$ cat config.mk
export PLATFORM = asap7
export DESIGN_NAME = pfb_frame_reorder
export DESIGN_NICKNAME = d
export VERILOG_FILES = /design/src/rtl/pfb_frame_reorder.sv
export SDC_FILE = /design/constraint.sdc
export NUM_CORES = 2
export LEC_CHECK = 0
export BUFFER_PORTS_ARGS = -buffer_cell BUFx2_ASAP7_75t_R
export CAP_MARGIN = 0
export CORE_UTILIZATION = 60
export CORNER = BC
export CTS_CLUSTER_SIZE = 40
export DETAILED_ROUTE_END_ITERATION = 10
export GPL_ROUTABILITY_DRIVEN = 0
export HOLD_SLACK_MARGIN = 5.0
export PLACE_DENSITY = 0.79
export SLEW_MARGIN = 25
export SYNTH_ARGS = -nofsm -noshare
export SYNTH_HDL_FRONTEND = slang
export SYNTH_SLANG_ARGS = --single-unit
$ cat constraint.sdc
# times in ps, capacitances in fF
create_clock -name aclk -period 275 [get_ports aclk]
set_clock_uncertainty 20 [all_clocks]
set_input_delay 27.5 -clock aclk [delete_from_list [all_inputs] [get_ports aclk]]
set_output_delay 27.5 -clock aclk [all_outputs]
set_load 1 [all_outputs]
$ cat src/rtl/pfb_frame_reorder.sv
// Ping-pong frame buffer that realigns polyphase filter-bank output frames to
// upstream tlast and optionally swaps the two half-frames on readout.
module pfb_frame_reorder #(
    parameter int N     = 32,
    parameter int L     = 4,
    parameter int SHIFT = 1
) (
    input  logic              aclk,
    input  logic              aresetn,
    input  logic              s_axis_tvalid,
    input  logic              s_axis_tlast,
    input  logic [2*L*32-1:0] s_axis_tdata,
    input  logic              m_axis_tready,
    output logic              m_axis_tvalid,
    output logic              m_axis_tlast,
    output logic [2*L*32-1:0] m_axis_tdata,
    output logic              ovf,
    output logic              sync_err
);
    localparam int W  = 2 * L * 32;
    localparam int NB = N / (2 * L);
    localparam int AW = (NB > 1) ? $clog2(NB) : 1;
    localparam logic [AW-1:0] LAST_IDX = AW'(NB - 1);
    localparam logic [AW-1:0] HALF_IDX = AW'(NB / 2);

    typedef enum logic [1:0] {W_ALIGN, W_FILL, W_DROP} wstate_t;
    typedef enum logic {R_IDLE, R_RUN} rstate_t;

    logic [W-1:0]  mem_q [0:2*NB-1];

    wstate_t       wstate_q;
    logic [AW-1:0] wcnt_q;
    logic          wbank_q;
    logic [1:0]    full_q;
    logic [1:0]    full_d;
    logic          ovf_q;
    logic          sync_err_q;

    rstate_t       rstate_q;
    logic [AW-1:0] rcnt_q;
    logic          rbank_q;
    logic [W-1:0]  pf_data_q;
    logic          pf_valid_q;
    logic          pf_last_q;
    logic [W-1:0]  out_data_q;
    logic          out_valid_q;
    logic          out_last_q;

    logic          wr_accept;
    logic          commit;
    logic          out_ready;
    logic          fetch;
    logic          release_bank;
    logic [AW-1:0] rd_idx;

    // A beat is stored unless it is the first beat of a frame aimed at a bank still held by the reader.
    assign wr_accept    = s_axis_tvalid && (wstate_q == W_FILL) &&
                          !((wcnt_q == '0) && full_q[wbank_q]);
    assign commit       = wr_accept && s_axis_tlast && (wcnt_q == LAST_IDX);
    assign out_ready    = !out_valid_q || m_axis_tready;
    assign fetch        = full_q[rbank_q] && (!pf_valid_q || out_ready);
    assign release_bank = fetch && (rcnt_q == LAST_IDX);
    assign rd_idx       = (SHIFT != 0) ? (rcnt_q ^ HALF_IDX) : rcnt_q;

    always_comb begin
        full_d = full_q;
        if (commit) full_d[wbank_q] = 1'b1;
        if (release_bank) full_d[rbank_q] = 1'b0;
    end

    always_ff @(posedge aclk) begin
        if (wr_accept) mem_q[{wbank_q, wcnt_q}] <= s_axis_tdata;
    end

    always_ff @(posedge aclk) begin
        if (!aresetn) begin
            wstate_q   <= W_ALIGN;
            wcnt_q     <= '0;
            wbank_q    <= 1'b0;
            full_q     <= 2'b00;
            ovf_q      <= 1'b0;
            sync_err_q <= 1'b0;
        end else begin
            full_q <= full_d;
            if (commit) wbank_q <= ~wbank_q;
            if (s_axis_tvalid) begin
                unique case (wstate_q)
                    W_ALIGN: begin
                        if (s_axis_tlast) begin
                            wstate_q <= W_FILL;
                            wcnt_q   <= '0;
                        end
                    end
                    W_FILL: begin
                        if ((wcnt_q == '0) && full_q[wbank_q]) begin
                            ovf_q    <= 1'b1;
                            wstate_q <= s_axis_tlast ? W_FILL : W_DROP;
                        end else if (s_axis_tlast) begin
                            if (wcnt_q != LAST_IDX) sync_err_q <= 1'b1;
                            wcnt_q <= '0;
                        end else if (wcnt_q == LAST_IDX) begin
                            sync_err_q <= 1'b1;
                            wcnt_q     <= '0;
                            wstate_q   <= W_ALIGN;
                        end else begin
                            wcnt_q <= wcnt_q + 1'b1;
                        end
                    end
                    W_DROP: begin
                        if (s_axis_tlast) begin
                            wstate_q <= W_FILL;
                            wcnt_q   <= '0;
                        end
                    end
                    default: wstate_q <= W_ALIGN;
                endcase
            end
        end
    end

    // Prefetch register plus output register: the bank is drained one beat ahead of the
    // output, so a bank is released early enough for back-to-back frames.
    always_ff @(posedge aclk) begin
        if (!aresetn) begin
            rstate_q    <= R_IDLE;
            rcnt_q      <= '0;
            rbank_q     <= 1'b0;
            pf_data_q   <= '0;
            pf_valid_q  <= 1'b0;
            pf_last_q   <= 1'b0;
            out_data_q  <= '0;
            out_valid_q <= 1'b0;
            out_last_q  <= 1'b0;
        end else begin
            if (out_ready) begin
                out_valid_q <= pf_valid_q;
                out_data_q  <= pf_data_q;
                out_last_q  <= pf_last_q;
            end
            if (fetch) begin
                pf_valid_q <= 1'b1;
                pf_data_q  <= mem_q[{rbank_q, rd_idx}];
                pf_last_q  <= (rcnt_q == LAST_IDX);
                if (rcnt_q == LAST_IDX) begin
                    rcnt_q   <= '0;
                    rbank_q  <= ~rbank_q;
                    rstate_q <= full_q[~rbank_q] ? R_RUN : R_IDLE;
                end else begin
                    rcnt_q   <= rcnt_q + 1'b1;
                    rstate_q <= R_RUN;
                end
            end else if (out_ready) begin
                pf_valid_q <= 1'b0;
            end
        end
    end

    assign m_axis_tvalid = out_valid_q;
    assign m_axis_tlast  = out_last_q;
    assign m_axis_tdata  = out_data_q;
    assign ovf           = ovf_q;
    assign sync_err      = sync_err_q;

endmodule

==> results.py <==
metrics = {
    "timing": {
        "achievable-frequency_mhz": 3590,
        "hold_violations": 0,
        "report.final.setup_viol": 20,
        "finalCritPeriodShare_pct": 101,
        "report.final.slew_viol_count": 0,
        "worst-slew-pin-transition_ps": 232,
        "post-route-min-period_ps": 279,
        "whs_ps": 23.7,
        "worst_slew_margin_rel_pct": 27.5,
        "layout_setup_ws_ps": -3.87,
        "rsz0062_at_grt": "false",
    },
    "worst_setup_path": {
        "critical_path_arrival_ps": 353,
        "crit_type": "reg -> reg",
        "end_kind": "flip-flop",
        "cp_max_stage_delay_ps": 61,
        "worst_path_max_delay_cell": "DFFHQNx3",
        "cp_common_cell": "BUFx6f",
        "path_cells": "BUFx6f -> BUFx6f -> OA211x2 -> OR3x1 -> AO32x1",
        "setup.worst_path.start": "rcnt_q[0]",
        "worstPathRequired_ps": 349,
        "critical_path.startpoint_type": "flip-flop",
        "timing.critical_path.fanout_max": 73,
        "r2r_start": "rcnt_q[0]",
    },
    "global_route": {
        "grt_pass1_wl_mm": 64.2,
        "overflow": 0,
        "grt_start_max_net_pins": 92,
        "first_global_vias": 119000,
        "gr-usage-all-layers_pct": 16.6,
    },
    "routing": {
        "detail_route.wirelength_mm": 42.4,
        "topmost_layer_with_routed_signal_wires": "M7",
        "wire_per_inst_um": 2.57,
        "ant_nets": 0,
        "route.detailed.drc": 0,
        "m4WireLength_mm": 6.21,
        "violation_count_after_the_first_detailed_route_iteration": 3783,
        "vias": 129000,
        "first_pass_iters": 5,
        "route.layer.m2.wl_mm": 13.7,
        "drt-vias-per-instance": 7.85,
        "dr_wl_m3_mm": 21.2,
    },
    "yosys": {
        "syn_area_um2": 1640,
        "ys_ff_latch": 2576,
        "syn-num-nets": 13500,
        "sequential_cell_area_fraction_in_the_yosys_report_pct": 45.7,
        "synth_cell_type_count": 30,
        "synthesis.instances": 13300,
        "synth_warnings": 1,
        "synth_area_per_cell_um2": 0.124,
    },
    "floorplanning": {
        "io-pin-count": 521,
        "core_area_um2": 2730,
        "die_area_um2": 2950,
        "dieHeight_um": 54.4,
        "die_width_um": 54.4,
        "floorplan.initialDensity_pct": 60.3,
        "row_cnt": 193,
    },
    "pwr": {
        "peakVddDrop_uv": 10900,
        "leakagePower_nw": 1350,
        "cellPowerDensity_nw_per_um2": 16800,
        "fin_total_pwr_mw": 32.6,
    },
    "placed_design": {
        "post_dp_hpwl_mm": 25.0,
        "preCtsSetupSlack_ps": 2.83,
        "port_buffers": 520,
    },
    "clock_network": {
        "clkLatencyLatePin_ps": 100,
        "tritoncts_clock_tree": "done",
        "ctsRootBufferMaster": "BUFx16f",
        "clockBufferDepth": 4,
        "cts-buffers-inserted": 138,
        "htree_levels": 4,
        "cts.sinks": 2576,
        "clkTransAtPathRegs_ps": 14,
    },
    "layout": {
        "fin_util_pct": 71.1,
        "nNetsFinal": 16100,
        "diodes": 0,
        "final_layout_size_suffix_gt1_share_pct": 32.0,
        "n_fill_cell": 11800,
        "area.growth.synth_to_final_pct": 17.8,
    },
    "run": {
        "max_cap_violations": 0,
    },
    "outcome": {
        "status": "finished with violations",
        "violated_checks": "negative setup slack",
    },
    "min_path": {
        "min-delay-path-class": "reg -> reg",
        "launch_point_of_the_worst_hold_path": "pf_data_q[50]",
    },
}
-- critical path, delay by kind of cell, from the launching register on --
family                 cells  cell delay, ps
AO/OA/AOI/OAI              2              71
AND/OR/NAND/NOR            1              22
buffers and inverters      2              51
flip-flops                 1              61
-- layout make-up --
| type | count | area [um2] | area share, % |
|---|---|---|---|
| multi-input combinational | 7501 | 719 | 37.1 |
| clock buffer | 206 | 73.4 | 3.79 |
| sequential | 2576 | 751 | 38.8 |
| tap | 581 | 16.9 | 0.874 |
| inverter | 2066 | 90.5 | 4.67 |
| clock inverter | 33 | 3.27 | 0.169 |
| timing repair buffer | 3516 | 284 | 14.6 |
-- path summary, 6_finish.rpt --
path              depth (start not counted)             end  slack, ps
setup / recovery                          5  pf_data_q[246]         -4
hold / removal                            2   pf_data_q[50]         24
setup reg to reg                          5  pf_data_q[246]         -4
hold reg to reg                           2   pf_data_q[50]         24
-- sequential cells by signal, summed over array words and instances (netlist names) --
register and count:
wstate_q 2, rbank_q 1, m_axis_tdata 256, sync_err 1, ovf 1, m_axis_tvalid 1, pf_valid_q 1, wbank_q 1
m_axis_tlast 1, full_q 2, pf_last_q 1, wcnt_q 2, mem_q 2048, rcnt_q 2, pf_data_q 256
-- power breakdown --
group / leakage, nW / internal (mW) / total, mW / switching, mW
Clock: 77.3 / 8.02 / 13.2 / 5.17
Combinational: 914 / 1.81 / 3.19 / 1.38
Sequential: 363 / 15.5 / 16.2 / 0.639
Total: 1350 / 25.4 / 32.6 / 7.19
-- cell usage after synthesis, drive strengths merged --
cell	n	area share [%]
BUF	1113	5.2
NAND2	1287	6.8
OR5	1	0.0071
AND3	517	2.8
AND2	13	0.069
OA211	1288	9.1
OR2	2	0.011
XNOR2	3	0.029
OA21	6	0.037
AND4	3	0.019
NOR2	1027	5.5
AO21	2052	11
NOR3	1	0.0098
DFFHQN	2576	46
OR3	515	2.7
AND5	5	0.035
AO32	258	1.8
INV	2066	5.5
OAI21	1	0.0071
AOI211	1	0.011
AOI21	518	3.7
AO221	1	0.0089
OR4	1	0.0062
-- what timing repair did --
item | CTS | global route
resized for setup | 0 | 12
setup endpoints to repair | 0 | 109
endpoints found under the hold margin | 2341 | 0
hold buffers | 2433 | 0
setup buffers | 0 | 5
-- placed cells by master (no fill, tap or decap), types with 4 or more instances in the layout --
cell      count
BUFx2      2966
DFFHQNx1   2571
INVx1      2062
AO21x1     2052
OA211x2    1288
NAND2x1    1281
NOR2x1     1025
AOI21x1     518
OR3x1       515
AND3x1      515
BUFx3       300
AO32x1      258
BUFx6f      246
BUFx24      146
INVx3        25
BUFx16f      22
BUFx12       22
BUFx4f       17
AND2x2        9
OA21x2        6
NAND2x2       6
INVx6         4
AND5x2        4
INVx5         4
-- per-stage QoR --
step / setup TNS, ps / area, um2 / cells
final: -41.6 / 1940 / 16500
after global routing: 0 / 1940 / 16500
after CTS: 0 / 1940 / 16500
after detailed placement: 0 / 1680 / 13800
after global placement: 0 / 1680 / 13800
after floorplan: 0 / 1640 / 13300
-- cell families after synthesis --
logic type	count (synthesis)	share of synthesized area (%)
flip-flops	2576	45.7
AO/OA/AOI/OAI	4125	25.6
XOR/XNOR	3	0.0293
buffers and inverters	3179	10.7
AND/OR/NAND/NOR	3372	18.0
-- metal layers --
layer  vias to the layer above  global-route usage (%)
M7                           -                  0.0576
M6                           6                 0.00207
M5                          10                    2.85
M4                        1001                    3.72
M3                       10900                    35.4
M2                       68700                    38.4
M1                       48800                       -
(Power assumes the default switching activity.)
